This run uses the IHP SG13G2 PDK with a modified .lib file. The gates' delay, capacitance and power values were changed, so the results differ from those of the original IHP SG13G2. The other PDK files (.lef, .gds, wire RC) are unchanged.

`config.mk`:
```
export PLATFORM = ihp-sg13g2
export DESIGN_NAME = crc32_feeder
export DESIGN_NICKNAME = d
export VERILOG_FILES = /design/src/rtl/crc32_feeder_pkg.sv /design/src/rtl/crc32_feeder_fifo.sv /design/src/rtl/crc32_feeder.sv
export SDC_FILE = /design/constraint.sdc
export NUM_CORES = 1
export LEC_CHECK = 0
export BUFFER_PORTS_ARGS = -buffer_cell sg13g2_buf_1
export CAP_MARGIN = 10
export CORE_ASPECT_RATIO = 0.7
export CORE_MARGIN = 17
export CORE_UTILIZATION = 56
export CTS_CLUSTER_SIZE = 6
export DETAILED_ROUTE_END_ITERATION = 7
export LIB_FILES = /design/modified/sg13g2_stdcell_typ_1p20V_25C.lib
export PLACE_DENSITY = 0.86
export SYNTH_ARGS = -nofsm -noshare
export SYNTH_HDL_FRONTEND = slang
export SYNTH_SLANG_ARGS = --single-unit
export TNS_END_PERCENT = 50
```
`constraint.sdc`:
```
create_clock -name clk_i -period 2.1 [get_ports clk_i]
set_clock_uncertainty 0.15 [all_clocks]
set_input_delay 0.21 -clock clk_i [delete_from_list [all_inputs] [get_ports clk_i]]
set_output_delay 0.21 -clock clk_i [all_outputs]
set_load 0.005 [all_outputs]
```
`src/rtl/crc32_feeder_pkg.sv`:
```
// crc32_feeder_pkg: shared types and constants for the CRC32 bus-master feeder.
// Holds the CRC peripheral register map, the FSM state enum, the CONF register
// bit positions and the FIFO entry layout.
// Optional feature macro: CRC_FEED_COUNT_EN (adds the length read-back).

`ifndef CRC32_PERIPH_ADR_DEFS
`define CRC32_PERIPH_ADR_DEFS
`define CRC_DATA_ADR  8'h10
`define CRC_CONF_ADR  8'h14
`define CRC_OUT_ADR   8'h18
`define CRC_COUNT_ADR 8'h1C
`endif

package crc32_feeder_pkg;

  // Peripheral register map, taken from the shared address defines.
  localparam logic [7:0] CRC_DATA_ADR_C  = `CRC_DATA_ADR;
  localparam logic [7:0] CRC_CONF_ADR_C  = `CRC_CONF_ADR;
  localparam logic [7:0] CRC_OUT_ADR_C   = `CRC_OUT_ADR;
  localparam logic [7:0] CRC_COUNT_ADR_C = `CRC_COUNT_ADR;

  // CONF register fields.
  localparam int CONF_POLY_BIT    = 0;
  localparam int CONF_RST_LGT_BIT = 1;

  // Bus sequencer states. GAP is shared by every access; the state that
  // preceded it decides where GAP goes next.
  typedef enum logic [2:0] {
    ST_IDLE   = 3'd0,
    ST_CONF   = 3'd1,
    ST_DATA   = 3'd2,
    ST_GAP    = 3'd3,
    ST_RD_CRC = 3'd4,
    ST_RD_CNT = 3'd5,
    ST_RES    = 3'd6
  } state_e;

  // One buffered stream word.
  typedef struct packed {
    logic        poly;
    logic        last;
    logic [31:0] data;
  } fifo_entry_t;

  localparam int ENTRY_W = $bits(fifo_entry_t);

  // CONF write value: always clear the length counter and CRC state.
  function automatic logic [31:0] conf_word(input logic poly);
    logic [31:0] w;
    w                   = '0;
    w[CONF_RST_LGT_BIT] = 1'b1;
    w[CONF_POLY_BIT]    = poly;
    return w;
  endfunction

endpackage

```
`src/rtl/crc32_feeder_fifo.sv`:
```
// crc32_feeder_fifo: synchronous FIFO with full/empty flags.
// Head word is presented combinationally (show-ahead). Pushes into a full FIFO
// and pops from an empty one are ignored.

module crc32_feeder_fifo #(
  parameter int DEPTH = 4,
  parameter int WIDTH = 34
) (
  input  logic             clk_i,
  input  logic             rst_i,
  input  logic             push_i,
  input  logic [WIDTH-1:0] wdata_i,
  input  logic             pop_i,
  output logic [WIDTH-1:0] rdata_o,
  output logic             full_o,
  output logic             empty_o
);

  localparam int AW = $clog2(DEPTH);

  logic [WIDTH-1:0] mem_q [DEPTH];
  logic [AW:0]      wr_ptr_q;
  logic [AW:0]      rd_ptr_q;
  logic             do_push;
  logic             do_pop;

  // Extra pointer bit distinguishes full from empty when the indices match.
  assign empty_o = (wr_ptr_q == rd_ptr_q);
  assign full_o  = (wr_ptr_q[AW] != rd_ptr_q[AW]) &&
                   (wr_ptr_q[AW-1:0] == rd_ptr_q[AW-1:0]);
  assign do_push = push_i && !full_o;
  assign do_pop  = pop_i && !empty_o;
  assign rdata_o = mem_q[rd_ptr_q[AW-1:0]];

  // Storage array; contents need no reset since the pointers gate visibility.
  always_ff @(posedge clk_i) begin
    if (do_push) begin
      mem_q[wr_ptr_q[AW-1:0]] <= wdata_i;
    end
  end

  // Read/write pointers; reset flushes the FIFO.
  always_ff @(posedge clk_i) begin
    if (rst_i) begin
      wr_ptr_q <= '0;
      rd_ptr_q <= '0;
    end else begin
      if (do_push) wr_ptr_q <= wr_ptr_q + 1'b1;
      if (do_pop)  rd_ptr_q <= rd_ptr_q + 1'b1;
    end
  end

endmodule

```
`src/rtl/crc32_feeder.sv`:
```
// crc32_feeder: buffers framed stream words and drives the CRC32 peripheral
// bus (CONF write, DATA writes, result reads), then offers the frame CRC on a
// result port.
// Optional feature macro: CRC_FEED_COUNT_EN -- when defined the frame length
// is read back from CRC_COUNT_ADR into res_count_o; otherwise res_count_o is 0.
//
// Handshakes: a transfer happens on a rising clk edge where valid and ready are
// both high. The source holds valid and its payload stable until that edge;
// ready may depend combinationally only on the receiver's own state (here
// s_ready_o comes from the FIFO fill level alone, never from s_valid_i), and
// res_* stay stable while res_valid_o is high and res_ready_i is low.

module crc32_feeder
  import crc32_feeder_pkg::*;
#(
  parameter int FIFO_DEPTH = 4,
  parameter int ADR_W      = 8
) (
  input  logic             clk_i,
  input  logic             rst_i,
  input  logic [31:0]      s_data_i,
  input  logic             s_last_i,
  input  logic             s_poly_i,
  input  logic             s_valid_i,
  output logic             s_ready_o,
  output logic [ADR_W-1:0] pr_adr_o,
  output logic             edwr_l_o,
  output logic             edwr_h_o,
  output logic             sedrd_o,
  output logic [31:0]      src_o,
  input  logic [31:0]      pr_src_i,
  output logic [31:0]      res_crc_o,
  output logic [31:0]      res_count_o,
  output logic             res_valid_o,
  input  logic             res_ready_i
);

  localparam logic [ADR_W-1:0] ADR_DATA  = ADR_W'(CRC_DATA_ADR_C);
  localparam logic [ADR_W-1:0] ADR_CONF  = ADR_W'(CRC_CONF_ADR_C);
  localparam logic [ADR_W-1:0] ADR_OUT   = ADR_W'(CRC_OUT_ADR_C);
`ifdef CRC_FEED_COUNT_EN
  localparam logic [ADR_W-1:0] ADR_COUNT = ADR_W'(CRC_COUNT_ADR_C);
`endif

  state_e             state_q;
  state_e             state_d;
  state_e             after_q;        // access that the current GAP follows
  logic               last_q;         // last flag of the most recently popped word
  logic               frame_start_q;  // head of FIFO begins a new frame
  logic               push_start_q;   // next pushed word begins a new frame

  logic               fifo_push;
  logic               fifo_pop;
  logic               fifo_full;
  logic               fifo_empty;
  fifo_entry_t        wr_entry;
  logic [ENTRY_W-1:0] head_bits;
  fifo_entry_t        head;
  logic [31:0]        res_crc_q;

  assign s_ready_o   = !fifo_full;
  assign fifo_push   = s_valid_i && s_ready_o;
  assign fifo_pop    = (state_q == ST_DATA);
  assign head        = fifo_entry_t'(head_bits);
  assign res_valid_o = (state_q == ST_RES);
  assign res_crc_o   = res_crc_q;

  // Poly is only meaningful on a frame's first word; mask it elsewhere.
  assign wr_entry.poly = s_poly_i && push_start_q;
  assign wr_entry.last = s_last_i;
  assign wr_entry.data = s_data_i;

  crc32_feeder_fifo #(
    .DEPTH (FIFO_DEPTH),
    .WIDTH (ENTRY_W)
  ) u_fifo (
    .clk_i   (clk_i),
    .rst_i   (rst_i),
    .push_i  (fifo_push),
    .wdata_i (wr_entry),
    .pop_i   (fifo_pop),
    .rdata_o (head_bits),
    .full_o  (fifo_full),
    .empty_o (fifo_empty)
  );

  // Next-state logic. IDLE also reacts to a push in the same cycle so the
  // first strobe follows the push edge directly.
  always_comb begin
    state_d = state_q;
    case (state_q)
      ST_IDLE: begin
        if (!fifo_empty || fifo_push) begin
          state_d = frame_start_q ? ST_CONF : ST_DATA;
        end
      end
      ST_CONF, ST_DATA, ST_RD_CRC: state_d = ST_GAP;
`ifdef CRC_FEED_COUNT_EN
      ST_RD_CNT: state_d = ST_GAP;
`endif
      ST_GAP: begin
        case (after_q)
          ST_CONF: state_d = ST_DATA;
          ST_DATA: begin
            if (last_q)           state_d = ST_RD_CRC;
            else if (!fifo_empty) state_d = ST_DATA;
            else                  state_d = ST_IDLE;
          end
`ifdef CRC_FEED_COUNT_EN
          ST_RD_CRC: state_d = ST_RD_CNT;
          ST_RD_CNT: state_d = ST_RES;
`else
          ST_RD_CRC: state_d = ST_RES;
`endif
          default:   state_d = ST_IDLE;
        endcase
      end
      ST_RES: if (res_ready_i) state_d = ST_IDLE;
      default: state_d = ST_IDLE;
    endcase
  end

  // Sequencer state, GAP context and frame-boundary tracking.
  always_ff @(posedge clk_i) begin
    if (rst_i) begin
      state_q       <= ST_IDLE;
      after_q       <= ST_IDLE;
      last_q        <= 1'b0;
      frame_start_q <= 1'b1;
      push_start_q  <= 1'b1;
    end else begin
      state_q <= state_d;
      if (state_d == ST_GAP) after_q <= state_q;
      if (fifo_pop) begin
        last_q        <= head.last;
        frame_start_q <= head.last;
      end
      if (fifo_push) push_start_q <= s_last_i;
    end
  end

  // Peripheral read data is registered, so capture it at the end of the GAP.
  always_ff @(posedge clk_i) begin
    if (rst_i) begin
      res_crc_q <= '0;
    end else if (state_q == ST_GAP && after_q == ST_RD_CRC) begin
      res_crc_q <= pr_src_i;
    end
  end

`ifdef CRC_FEED_COUNT_EN
  logic [31:0] res_count_q;

  // Frame length read back from the peripheral.
  always_ff @(posedge clk_i) begin
    if (rst_i) begin
      res_count_q <= '0;
    end else if (state_q == ST_GAP && after_q == ST_RD_CNT) begin
      res_count_q <= pr_src_i;
    end
  end

  assign res_count_o = res_count_q;
`else
  assign res_count_o = 32'd0;
`endif

  // Bus drive decoded from the current state; every non-access cycle is idle.
  always_comb begin
    pr_adr_o = '0;
    edwr_l_o = 1'b1;
    edwr_h_o = 1'b1;
    sedrd_o  = 1'b1;
    src_o    = '0;
    case (state_q)
      ST_CONF: begin
        pr_adr_o = ADR_CONF;
        edwr_l_o = 1'b0;
        edwr_h_o = 1'b0;
        src_o    = conf_word(head.poly);
      end
      ST_DATA: begin
        pr_adr_o = ADR_DATA;
        edwr_l_o = 1'b0;
        edwr_h_o = 1'b0;
        src_o    = head.data;
      end
      ST_RD_CRC: begin
        pr_adr_o = ADR_OUT;
        sedrd_o  = 1'b0;
      end
`ifdef CRC_FEED_COUNT_EN
      ST_RD_CNT: begin
        pr_adr_o = ADR_COUNT;
        sedrd_o  = 1'b0;
      end
`endif
      default: ;
    endcase
  end

endmodule

```
`ihp-sg13g2_excerpts/config.mk`:
```
# Some lines of ihp-sg13g2/config.mk
# The design's config.mk overrides what is set with ?=.
export DONT_USE_CELLS += \
sg13g2_lgcp_1 \
sg13g2_sighold \
sg13g2_slgcp_1 \
sg13g2_dfrbp_2
export CORE_MARGIN ?= 17.5
export PLACE_DENSITY ?= 0.65
export MIN_ROUTING_LAYER    ?= Metal2
export MAX_ROUTING_LAYER    ?= Metal5
```
`ihp-sg13g2_excerpts/tech.lef`:
```
# Some lines of ihp-sg13g2/lef/sg13g2_tech.lef
LAYER Metal1
  TYPE ROUTING ;
  DIRECTION HORIZONTAL ;
  PITCH 0.42 ;
  WIDTH 0.16 ;
END Metal1
LAYER Metal2
  TYPE ROUTING ;
  DIRECTION VERTICAL ;
  PITCH 0.48 ;
  WIDTH 0.20 ;
END Metal2
LAYER Metal3
  TYPE ROUTING ;
  DIRECTION HORIZONTAL ;
  PITCH 0.42 ;
  WIDTH 0.20 ;
END Metal3
LAYER Metal4
  TYPE ROUTING ;
  DIRECTION VERTICAL ;
  PITCH 0.48 ;
  WIDTH 0.20 ;
END Metal4
LAYER Metal5
  TYPE ROUTING ;
  DIRECTION HORIZONTAL ;
  PITCH 0.42 ;
  WIDTH 0.20 ;
END Metal5
# Some lines of ihp-sg13g2/lef/sg13g2_stdcell.lef
SITE CoreSite
  CLASS CORE ;
  SIZE 0.48 BY 3.78 ;
END CoreSite
```
`ihp-sg13g2_excerpts/setRC.tcl`:
```
# Some lines of ihp-sg13g2/setRC.tcl
# Resistance in kohm and capacitance in pF, per um of wire. Final timing uses extracted values instead.
set_layer_rc -layer Metal2 -resistance 2.53519E-03 -capacitance 1.69121E-04
set_layer_rc -layer Metal3 -resistance 1.54329E-03 -capacitance 1.82832E-04
set_layer_rc -layer Metal4 -resistance 6.31424E-04 -capacitance 1.66454E-04
set_layer_rc -layer Metal5 -resistance 6.84051E-04 -capacitance 8.57431E-05
set_wire_rc -signal -resistance 2.07259E-03 -capacitance 1.73072E-04
set_wire_rc -clock -resistance 2.48603E-03 -capacitance 1.44812E-04
```
`ihp-sg13g2_excerpts/modified/cells.lib`:
```
/* Modified .lib (not the original IHP SG13G2 values) */
/* Excerpt of the modified library that the flow read. Cells: for some kinds of gate, the type with
   the most instances after synthesis. It also covers part of the worst setup path after synthesis.
   Some of that path's arcs have their delay table, with only the index points near the path's slews
   and loads. Where several tables fit an arc's edges, the slowest sets its delay; tables that set
   no delay on this path are left out. Further tables are examples, with their first few index
   points only. Other cells, attributes and tables are omitted. */
/* /design/modified/sg13g2_stdcell_typ_1p20V_25C.lib (modified) */
library (sg13g2_stdcell_typ_1p20V_25C) {
  delay_model : table_lookup;
  capacitive_load_unit (1,pf);
  leakage_power_unit : "1pW";
  time_unit : "1ns";
  voltage_unit : "1V";
  input_threshold_pct_fall : 50;
  input_threshold_pct_rise : 50;
  nom_voltage : 1.2;
  output_threshold_pct_fall : 50;
  output_threshold_pct_rise : 50;
  slew_lower_threshold_pct_fall : 20;
  slew_lower_threshold_pct_rise : 20;
  slew_upper_threshold_pct_fall : 80;
  slew_upper_threshold_pct_rise : 80;
  power_lut_template (POWER_7x7ds1) {
    variable_1 : input_transition_time;
    variable_2 : total_output_net_capacitance;
  }
  lu_table_template (TIMING_DELAY_7x7ds1) {
    variable_1 : input_net_transition;
    variable_2 : total_output_net_capacitance;
  }
  power_lut_template (passive_POWER_7x1ds1) {
    variable_1 : input_transition_time;
  }
  cell (sg13g2_a21oi_1) {
    area : 9.072;
    cell_leakage_power : 267.876;
    pin (Y) {
      direction : "output";
      function : "!((A1*A2)+B1)";
      timing () {
        related_pin : "A1";
        timing_sense : negative_unate;
        timing_type : combinational;
        cell_rise (TIMING_DELAY_7x7ds1) {
          index_1 ("0.0186, 0.0966, 0.174");
          index_2 ("0.001, 0.0234");
          values ( \
            "0.0309607, 0.117944", \
            "0.0479475, 0.139367", \
            "0.0572462, 0.157378" \
          );
        }
      }
    }
    pin (A1) {
      direction : "input";
      capacitance : 0.00316462;
    }
    pin (A2) {
      direction : "input";
      capacitance : 0.00320196;
    }
    pin (B1) {
      direction : "input";
      capacitance : 0.0030222;
    }
  }
  cell (sg13g2_and2_1) {
    area : 9.072;
    cell_leakage_power : 233.937;
    pin (X) {
      direction : "output";
      function : "(A*B)";
      timing () {
        related_pin : "A";
        timing_sense : positive_unate;
        timing_type : combinational;
        cell_rise (TIMING_DELAY_7x7ds1) {
          index_1 ("0.0186, 0.0966, 0.174");
          index_2 ("0.001, 0.0234");
          values ( \
            "0.0510491, 0.104013", \
            "0.0758351, 0.129549", \
            "0.0921005, 0.14645" \
          );
        }
      }
    }
    pin (A) {
      direction : "input";
      capacitance : 0.00312735;
    }
    pin (B) {
      direction : "input";
      capacitance : 0.00311943;
    }
  }
  cell (sg13g2_buf_1) {
    area : 7.2576;
    cell_leakage_power : 225.047;
    pin (X) {
      direction : "output";
      function : "A";
    }
    pin (A) {
      direction : "input";
      capacitance : 0.00314611;
    }
  }
  cell (sg13g2_buf_8) {
    area : 23.5872;
    pin (X) {
      direction : "output";
      function : "A";
      timing () {
        related_pin : "A";
        timing_sense : positive_unate;
        timing_type : combinational;
        cell_rise (TIMING_DELAY_7x7ds1) {
          index_1 ("0.0186, 0.0966");
          index_2 ("0.001, 0.1872");
          values ( \
            "0.06034, 0.139008", \
            "0.101173, 0.181111" \
          );
        }
      }
    }
    pin (A) {
      direction : "input";
      capacitance : 0.0119064;
    }
  }
  cell (sg13g2_dfrbpq_1) {
    area : 48.9888;
    cell_leakage_power : 735.143;
    pin (Q) {
      direction : "output";
      function : "IQ";
      timing () {
        related_pin : "CLK";
        timing_sense : non_unate;
        timing_type : rising_edge;
        cell_rise (TIMING_DELAY_7x7ds1) {
          index_1 ("0.0186, 0.0966, 0.174");
          index_2 ("0.001, 0.0234");
          values ( \
            "0.154749, 0.21934", \
            "0.191944, 0.257105", \
            "0.217356, 0.282398" \
          );
        }
      }
    }
    pin (CLK) {
      direction : "input";
      capacitance : 0.00290816;
      internal_power () {
        rise_power (passive_POWER_7x1ds1) {
          index_1 ("0.0186, 0.0966");
          values ( \
            "0.0135876, 0.0131124" \
          );
        }
      }
    }
    pin (D) {
      direction : "input";
      capacitance : 0.0014906;
    }
    pin (RESET_B) {
      direction : "input";
      capacitance : 0.00534099;
    }
    ff (IQ,IQN) {
      clear : "RESET_B'";
      clocked_on : "CLK";
      next_state : "D";
    }
  }
  cell (sg13g2_inv_1) {
    area : 5.4432;
    cell_leakage_power : 108.366;
    pin (Y) {
      direction : "output";
      function : "!(A)";
      timing () {
        related_pin : "A";
        timing_sense : negative_unate;
        timing_type : combinational;
        cell_rise (TIMING_DELAY_7x7ds1) {
          index_1 ("0.0186, 0.0966");
          index_2 ("0.001, 0.0234, 0.039");
          values ( \
            "0.0250889, 0.103574, 0.156327", \
            "0.0485967, 0.155402, 0.210257" \
          );
        }
      }
    }
    pin (A) {
      direction : "input";
      capacitance : 0.00326889;
    }
  }
  cell (sg13g2_mux2_1) {
    area : 18.144;
    cell_leakage_power : 519.775;
    pin (X) {
      direction : "output";
      function : "(!S*A0)+(S*A1)";
      timing () {
        related_pin : "S";
        timing_sense : negative_unate;
        timing_type : combinational;
        when : "(A0 * !A1)";
        cell_fall (TIMING_DELAY_7x7ds1) {
          index_1 ("0.0186, 0.0966");
          index_2 ("0.001, 0.0234");
          values ( \
            "0.139993, 0.206731", \
            "0.173712, 0.240377" \
          );
        }
      }
      internal_power () {
        related_pin : "S";
        rise_power (POWER_7x7ds1) {
          index_1 ("0.0186, 0.0966, 0.174");
          index_2 ("0.001, 0.0234");
          values ( \
            "0.00726142, 0.0075659", \
            "0.00718834, 0.00747738", \
            "0.00716338, 0.00739578" \
          );
        }
      }
    }
    pin (A0) {
      direction : "input";
      capacitance : 0.00397619;
    }
    pin (A1) {
      direction : "input";
      capacitance : 0.00412499;
    }
    pin (S) {
      direction : "input";
      capacitance : 0.00722194;
    }
  }
  cell (sg13g2_nand2_1) {
    area : 7.2576;
    cell_leakage_power : 129.181;
    pin (Y) {
      direction : "output";
      function : "!(A*B)";
      timing () {
        related_pin : "A";
        timing_sense : negative_unate;
        timing_type : combinational;
        cell_rise (TIMING_DELAY_7x7ds1) {
          index_1 ("0.0186, 0.0966");
          index_2 ("0.001, 0.0234, 0.039");
          values ( \
            "0.0281703, 0.107707, 0.161319", \
            "0.0541949, 0.160596, 0.216121" \
          );
        }
      }
      internal_power () {
        related_pin : "B";
        rise_power (POWER_7x7ds1) {
          index_1 ("0.0186, 0.0966, 0.174");
          index_2 ("0.001, 0.0234, 0.039");
          values ( \
            "0.00220587, 0.00237271, 0.0023448", \
            "0.00203336, 0.00221878, 0.00222465", \
            "0.00216492, 0.00214904, 0.002191" \
          );
        }
      }
    }
    pin (A) {
      direction : "input";
      capacitance : 0.00291479;
    }
    pin (B) {
      direction : "input";
      capacitance : 0.0030079;
    }
  }
  cell (sg13g2_nor2_1) {
    area : 7.2576;
    cell_leakage_power : 141.799;
    pin (Y) {
      direction : "output";
      function : "!(A+B)";
    }
    pin (A) {
      direction : "input";
      capacitance : 0.00440899;
    }
    pin (B) {
      direction : "input";
      capacitance : 0.00423264;
    }
  }
  cell (sg13g2_nor3_2) {
    area : 16.3296;
    pin (Y) {
      direction : "output";
      function : "!(A+B+C)";
      timing () {
        related_pin : "B";
        timing_sense : negative_unate;
        timing_type : combinational;
        cell_fall (TIMING_DELAY_7x7ds1) {
          index_1 ("0.0966, 0.174");
          index_2 ("0.001, 0.0468");
          values ( \
            "0.0556631, 0.132204", \
            "0.0715014, 0.169781" \
          );
        }
      }
    }
    pin (A) {
      direction : "input";
      capacitance : 0.00835155;
    }
    pin (B) {
      direction : "input";
      capacitance : 0.00834011;
    }
    pin (C) {
      direction : "input";
      capacitance : 0.00807918;
    }
  }
  cell (sg13g2_nor4_1) {
    area : 10.8864;
    pin (Y) {
      direction : "output";
      function : "!(A+B+C+D)";
      timing () {
        related_pin : "D";
        timing_sense : negative_unate;
        timing_type : combinational;
        cell_rise (TIMING_DELAY_7x7ds1) {
          index_1 ("0.0186, 0.0966, 0.174");
          index_2 ("0.001, 0.0234, 0.039");
          values ( \
            "0.0748465, 0.357718, 0.550297", \
            "0.100527, 0.384468, 0.577946", \
            "0.120474, 0.412925, 0.60624" \
          );
        }
      }
    }
    pin (A) {
      direction : "input";
      capacitance : 0.00433079;
    }
    pin (B) {
      direction : "input";
      capacitance : 0.00435435;
    }
    pin (C) {
      direction : "input";
      capacitance : 0.00430988;
    }
    pin (D) {
      direction : "input";
      capacitance : 0.00410726;
    }
  }
  cell (sg13g2_o21ai_1) {
    area : 9.072;
    cell_leakage_power : 198.825;
    pin (Y) {
      direction : "output";
      function : "!((A1+A2)*B1)";
      timing () {
        related_pin : "A1";
        timing_sense : negative_unate;
        timing_type : combinational;
        cell_rise (TIMING_DELAY_7x7ds1) {
          index_1 ("0.0186, 0.0966");
          index_2 ("0.001, 0.0234, 0.039");
          values ( \
            "0.0441154, 0.147594, 0.218449", \
            "0.0629299, 0.168981, 0.240024" \
          );
        }
      }
    }
    pin (A1) {
      direction : "input";
      capacitance : 0.00431558;
    }
    pin (A2) {
      direction : "input";
      capacitance : 0.00427597;
    }
    pin (B1) {
      direction : "input";
      capacitance : 0.00410833;
    }
  }
  cell (sg13g2_or4_1) {
    area : 14.5152;
    cell_leakage_power : 206.021;
    pin (X) {
      direction : "output";
      function : "(A+B+C+D)";
      timing () {
        related_pin : "A";
        timing_sense : positive_unate;
        timing_type : combinational;
        cell_rise (TIMING_DELAY_7x7ds1) {
          index_1 ("0.0186, 0.0966, 0.174");
          index_2 ("0.001, 0.0234");
          values ( \
            "0.051338, 0.104265", \
            "0.0840788, 0.13689", \
            "0.106703, 0.160453" \
          );
        }
      }
    }
    pin (A) {
      direction : "input";
      capacitance : 0.00271724;
    }
    pin (B) {
      direction : "input";
      capacitance : 0.00262201;
    }
    pin (C) {
      direction : "input";
      capacitance : 0.00258761;
    }
    pin (D) {
      direction : "input";
      capacitance : 0.0025014;
    }
  }
  cell (sg13g2_tiehi) {
    area : 7.2576;
    cell_leakage_power : 79.5506;
    pin (L_HI) {
      direction : "output";
      function : "1";
    }
  }
  cell (sg13g2_xnor2_1) {
    area : 14.5152;
    cell_leakage_power : 288.255;
    pin (Y) {
      direction : "output";
      function : "!(A^B)";
    }
    pin (A) {
      direction : "input";
      capacitance : 0.00809538;
    }
    pin (B) {
      direction : "input";
      capacitance : 0.00732717;
    }
  }
  cell (sg13g2_xor2_1) {
    area : 14.5152;
    pin (X) {
      direction : "output";
      function : "(A^B)";
      timing () {
        related_pin : "A";
        timing_sense : positive_unate;
        timing_type : combinational;
        when : "!B";
        cell_rise (TIMING_DELAY_7x7ds1) {
          index_1 ("0.0186, 0.0966, 0.174");
          index_2 ("0.001, 0.0234");
          values ( \
            "0.0897942, 0.25705", \
            "0.135877, 0.302286", \
            "0.167015, 0.332634" \
          );
        }
      }
    }
    pin (A) {
      direction : "input";
      capacitance : 0.00827319;
    }
    pin (B) {
      direction : "input";
      capacitance : 0.00739528;
    }
  }
}
```
# results with the modified .lib
Word-level counts from Yosys, hierarchy flattened
Memory sizes are Yosys's and may differ from the RTL's. A register that Yosys moved wholly into a read port is not among the register bits.
Cells that the tools add are included.

cells by class
  add/sub/neg operators = 2
  multiply operators = 0
  div/mod/pow operators = 0
  magnitude comparators = 0
  equality and inequality tests = 12
  shifts and indexed selects = 0
  multiplexer cells = 15
  bitwise gates (word level) = 0
  reductions and logical operators = 12

operator list
  cell                 number
  $pmux 32 s2          1
  $pmux 5 s3           1
  $eq 3x2->1 const B   4
  $pmux 3 s4           1
  $eq 3x3->1 const B   3
  $mux 3               3
  $pmux 3 s3           1
  $mux 2               4
  $add 3x1->3 const B  2
  $eq 3x1->1 const B   2
  $logic_and 1x1->1    6
  $mux 1               4
  $eq 3x3->1           1
  $logic_not 3->1      1
  $reduce_or 3->1      1
  $eq 2x2->1           1
  $logic_not 1->1      2
  $reduce_or 2->1      1
  $logic_or 1x1->1     1
  $ne 1x1->1           1

word-level totals
  flip-flop bits (word level) = 47
  bits in latches = 0
  memory bits (writable) = 136
  memory bits (read-only) = 0
  input port bits = 70
  logic and storage cells = 50
  memories kept = 1

memories
  name          words  bits a word  rd ports  clocked after memory_dff  wr ports  line                     RTL
  u_fifo.mem_q  4      34           1         1                         1         crc32_feeder_fifo.sv:21  logic [WIDTH-1:0] mem_q [DEPTH];

Logic depth before layout (Yosys ltp)
  depth in word-level cells = 8
  gate-level depth with buffers = 8

Cells and area by module
A second synthesis with hierarchy kept.

unflattened totals
  cells, all modules = 654
  area total of the unflattened synthesis = 15736.2 µm²

modules (own cells, without submodules)
  module             instances  cells each  area an instance (µm²)  seq. area each (µm²)
  crc32_feeder_fifo  1          373         11762.8                 7054.4
  crc32_feeder       1          281         3973.5                  2008.5

Worst setup path after synthesis
Ideal clock, no wire load.

  kind = register -> register
  start point = register u_fifo.wr_ptr_q[1]
  end point = memory u_fifo.mem_q[0][33]
  library setup time = 0.121 ns
  arrival time = 1.251 ns
  data required time = 1.829 ns
  path slack = 0.578 ns
  stages on the path, launching flop included = 8
  clock period less this slack = 1.522 ns
  cell sequence = dfrbpq_1 -> buf_8 -> xor2_1 -> nor3_2 -> nor4_1 -> buf_4 -> buf_8 -> mux2_1

between the ends
  word-level cells in the longest chain between the ends = 7

RTL lines
  item                          line                                         RTL
  from (decl)                   crc32_feeder_fifo.sv:22                      logic [AW:0] wr_ptr_q;
  from (signal assigned)        crc32_feeder_fifo.sv:48                      if (do_push) wr_ptr_q <= wr_ptr_q + 1'b1;
  $eq 2x2->1                    crc32_feeder_fifo.sv:30                      (wr_ptr_q[AW-1:0] == rd_ptr_q[AW-1:0]);
  $logic_and 1x1->1             crc32_feeder_fifo.sv:29                      assign full_o = (wr_ptr_q[AW] != rd_ptr_q[AW]) &&
  $logic_not 1->1               crc32_feeder_fifo.sv:31, crc32_feeder.sv:61
  $logic_and 1x1->1             crc32_feeder.sv:62                           assign fifo_push = s_valid_i && s_ready_o;
  $logic_and 1x1->1             crc32_feeder_fifo.sv:31                      assign do_push = push_i && !full_o;
  $mux 1                        crc32_feeder_fifo.sv:37                      if (do_push) begin
  $mux 1 (not written as such)  crc32_feeder_fifo.sv:38                      mem_q[wr_ptr_q[AW-1:0]] <= wdata_i;
  to (decl)                     crc32_feeder_fifo.sv:21

Parallel ways exist; a longest one is shown, timed or not.

Worst setup path in the final report
  start point = register u_fifo.wr_ptr_q[1]
  end point = memory u_fifo.mem_q[0][18]

Same word-level chain as after synthesis.

The excerpt's cells in the synthesized netlist
cells by type
  cell              number  total area (µm²)
  dfrbpq_1          185     9062.9
  mux2_1            139     2522.0
  nand2_1           73      529.8
  buf_1             60      435.5
  a21oi_1           42      381.0
  and2_1            35      317.5
  buf_8             14      330.2
  inv_1             10      54.4
  o21ai_1           9       81.6
  nor2_1            9       65.3
  nor4_1            5       54.4
  xnor2_1           4       58.1
  xor2_1            4       58.1
  nor3_2            1       16.3
  or4_1             1       14.5
  tiehi             1       7.3
  other types (18)  81      2004.8
  all cells         673     15993.9

Slew, load and delay along the worst setup path after synthesis
Ideal clock, no wire load.

start of the path
  kind = register -> register
  clock arrival at the launching flip-flop = 0.0000 ns

arc by arc
  cell      pins    transitions  input transition (ns)  fanout  load capacitance (pF)  cell delay (ns)  output arrival (ns)
  dfrbpq_1  CLK->Q  rise->rise   0.0000                 1       0.0121                 0.1778           0.1778
  buf_8     A->X    rise->rise   0.0592                 8       0.0374                 0.0971           0.2749
  xor2_1    A->X    rise->rise   0.0363                 2       0.0127                 0.1876           0.4625
  nor3_2    B->Y    rise->fall   0.1658                 6       0.0319                 0.1346           0.5971
  nor4_1    D->Y    fall->rise   0.1024                 1       0.0054                 0.1575           0.7545
  buf_4     A->X    rise->rise   0.1668                 7       0.0655                 0.2099           0.9644
  buf_8     A->X    rise->rise   0.0906                 10      0.0729                 0.1289           1.0933
  mux2_1    S->X    rise->fall   0.0557                 1       0.0015                 0.1575           1.2508

at the end point
  arrival time = 1.2508 ns
  data required time = 1.8292 ns
  path slack = 0.5784 ns

# results with the modified .lib
==> impl_metrics.csv <==
group,metric,value,unit
clock_tree,worstSkewPairLatency,0.46,ns
setup_path,setup.worst_path.class,"flip-flop to flip-flop",
sta,final_period_minus_worst_setup_slack,2.00,ns
final_layout,final_net_count,1202,
hold_path,hold_path.class,"flip-flop to flip-flop",
flow_run,maxcap_violations,0,
routing,drtPass1Iterations,4,
floorplan,placementRows,36,
clock_tree,cts_tree,"done",
clock_tree,cts.htree.levels,5,
pwr,p_leak,916,nW
setup_path,timing.critical_path.slowest_cell_delay,0.30,ns
floorplan,die_area,41400,um2
yosys,yosys_register_bits,185,
yosys,synth-seq-area-share,0.567,
clock_tree,cts_buf_count,49,
setup_path,arrival,2.19,ns
yosys,most_frequent_cell_after_synthesis,"sg13g2_dfrbpq_1",
sta,fin_tns_setup,0,ns
sta,drv_fanout,1,
final_layout,nFillCells,1065,
routing,detail-route-antenna-nets,0,
clock_tree,cts_sinks,185,
outcome,status,"finished with violations",
yosys,cell_types_with_the_largest_area_share_after_synthesis,"sg13g2_dfrbpq_1 57%, sg13g2_mux2_1 16%, sg13g2_mux4_1 8.1%, sg13g2_nand2_1 3.3%, sg13g2_buf_1 2.7%",
routing,drc_errors,0,
clock_tree,cts_root_buf,"sg13g2_buf_8",
global_routing,via_count_of_the_first_global_routing_pass,6576,
setup_path,setup.worst_path.end_class,"flip-flop",
setup_path,cp_common_cell,"sg13g2_buf_2",
yosys,ys_warn_count,1,
yosys,synthFlopType,"sg13g2_dfrbpq_1",
global_routing,antenna_found_initial,1,
sta,slew_headroom,0.856,
final_layout,areaGrowthSynthToFinish,30.4,%
placement,dp.final_hpwl,21900,um
pwr,worst_ir_drop_vdd,8470,uV
setup_path,path_cells,"xor2_1 -> nor3_2 -> nor4_1 -> buf_2 -> buf_2 -> mux2_1",
sta,maxClockFrequency,0.500,GHz
routing,drt-initial-drc-count,348,
yosys,synth.distinct_cells,34,
yosys,synth_top_area_share,0.567,
clock_tree,ctsLongestPathBuffers,3,
routing,routed-wl-metal3,12700,um
routing,drt-vias-per-instance,5.34,
routing,wl_metal2,17600,um
clock_tree,clk_pin_slew,0.03,ns
placement,portBuffers,141,
floorplan,die_w,236,um
routing,top_layer_used,"Metal5",
sta,finalHoldViolations,0,
pwr,power.density,660,nW/um2
sta,final_max_slew_violation_count,0,
sta,post-route-period-util,0.952,
global_routing,gr-total-overflow,0,
floorplan,floorplan.core_area,27400,um2
outcome,violated_checks,"fanout limit",
final_layout,final_core_utilization,0.760,
yosys,syn-instance-count,673,
setup_path,critical_path.slowest_cell,"sg13g2_dfrbpq_1",
global_routing,track_usage,0.0993,
routing,via_count,6068,
final_layout,antenna_cells_inserted,0,
placement,finalWeightedCongestion,0.492,
global_routing,grt_pass1_wl,47800,um
sta,report.final.setup_viol,0,
floorplan,design.portCount,179,
yosys,synth_top_area_cell,"sg13g2_dfrbpq_1",
floorplan,initial_core_util,0.583,
routing,wl_metal4,828,um
yosys,synth_area,16000,um2
routing,detail_route.wirelength,31100,um
setup_path,critical_path.max_fanout,8,
global_routing,grt_start_max_net_pins,17,
floorplan,nWellTaps,0,
floorplan,die_height,175,um
routing,routedWlPerCell,27.4,um
yosys,synth_top_cells_by_count,"185 x sg13g2_dfrbpq_1, 139 x sg13g2_mux2_1, 73 x sg13g2_nand2_1, 60 x sg13g2_buf_1, 42 x sg13g2_a21oi_1",
yosys,syn-mean-instance-area,23.8,um2
setup_path,start_kind,"flip-flop",
setup_path,worst-endpoint-required,2.29,ns
setup_path,r2r_cells,6,
final_layout,drive_above_1_share,0.0712,
sta,tightest_slew,0.360,ns
hold_path,min_path_cells,2,
flip-flops by register name (all words and copies together) (netlist names), named ones only:
| name | flops |
|---|---|
| push_start_q | 1 |
| u_fifo.rd_ptr_q | 3 |
| frame_start_q | 1 |
| last_q | 1 |
| u_fifo.mem_q | 136 |
| res_crc_o | 32 |
| u_fifo.wr_ptr_q | 3 |
| state_q | 3 |
| after_q | 3 |
layer usage:
metal / global-route usage / vias to the layer above
Metal1: - / 3208
Metal3: 0.148 / 115
Metal5: 0 / -
Metal4: 0.00156 / 2
Metal2: 0.259 / 2743
where the power goes:
group	switching (mW)	internal (mW)
clock network	1.29	3.47
logic	0.506	0.793
registers	0.418	7.28
total	2.21	11.5
metrics by stage:
| stage | setup WS (ns) | cells | hold WS [ns] | power, mW | cell area (um2) |
|---|---|---|---|---|---|
| after floorplan | 0.578 | 893 | 0.124 | 8.55 | 17600 |
| after global placement | 0.194 | 1007 | 0.126 | 8.84 | 18100 |
| after detailed placement | 0.176 | 1007 | 0.130 | 8.89 | 18100 |
| after CTS | 0.0210 | 1136 | 0.136 | 13.7 | 20800 |
| after global routing | -0.00576 | 1137 | 0.140 | 14.1 | 20900 |
| final | 0.101 | 1137 | 0.139 | 13.8 | 20900 |
kinds of logic (layout without fill, tap and decap cells):
logic type	after synthesis	count (layout)	share of synthesized area
flops	185	185	0.567
mux	173	173	0.239
simple gates	152	152	0.0807
buf+inv	97	341	0.0731
compound gates	56	56	0.0328
xor+xnor	8	8	0.00726
other cells	2	222	0.000908
cell usage in the layout, fill, tap and decap left out, types with 34 or more instances in the layout:
master / count
sg13g2_mux2_1: 139
sg13g2_dfrbpq_1: 184
sg13g2_tiehi: 185
sg13g2_tielo: 37
sg13g2_and2_1: 34
sg13g2_dlygate4sd3_1: 73
sg13g2_nand2_1: 73
sg13g2_buf_1: 181
sg13g2_a21oi_1: 42
sg13g2_buf_8: 38
sg13g2_mux4_1: 34
layout make-up:
cell class | instances | area (um2) | share of cell area
tie cells | 222 | 1610 | 0.0773
multi-input cells | 389 | 5750 | 0.276
inverters | 11 | 65.3 | 0.00313
repair buffers | 274 | 2810 | 0.135
flip-flops and latches | 185 | 9060 | 0.435
clock buffers | 56 | 1550 | 0.0746
final timing paths:
kind | from | to | slack [ns]
max reg2reg | u_fifo.wr_ptr_q[1]$_SDFFE_PP0P_ | u_fifo.mem_q[0][18]$_DFFE_PP_ | 0.10
min reg2reg | res_crc_o[8]$_SDFFE_PP0P_ | res_crc_o[8]$_SDFFE_PP0P_ | 0.14
min | res_crc_o[8]$_SDFFE_PP0P_ | res_crc_o[8]$_SDFFE_PP0P_ | 0.14
max | u_fifo.wr_ptr_q[1]$_SDFFE_PP0P_ | u_fifo.mem_q[0][18]$_DFFE_PP_ | 0.10
critical path: cells and delay by family, from the launching register on:
kind / cells / cell delay [ns]
buf+inv: 2 / 0.48
simple gates: 2 / 0.44
flops: 1 / 0.30
xor+xnor: 1 / 0.28
mux: 1 / 0.21
what timing repair did:
| item | 4_1_cts | 5_1_grt |
|---|---|---|
| setup buffers | 0 | 1 |
| gates resized for setup | 2 | 4 |
| pin swaps | 0 | 1 |
| endpoints found under the setup margin | 16 | 30 |
| hold buffers | 73 | 0 |
| hold endpoints to repair | 178 | 0 |
Power figures use the tool's default switching activity.
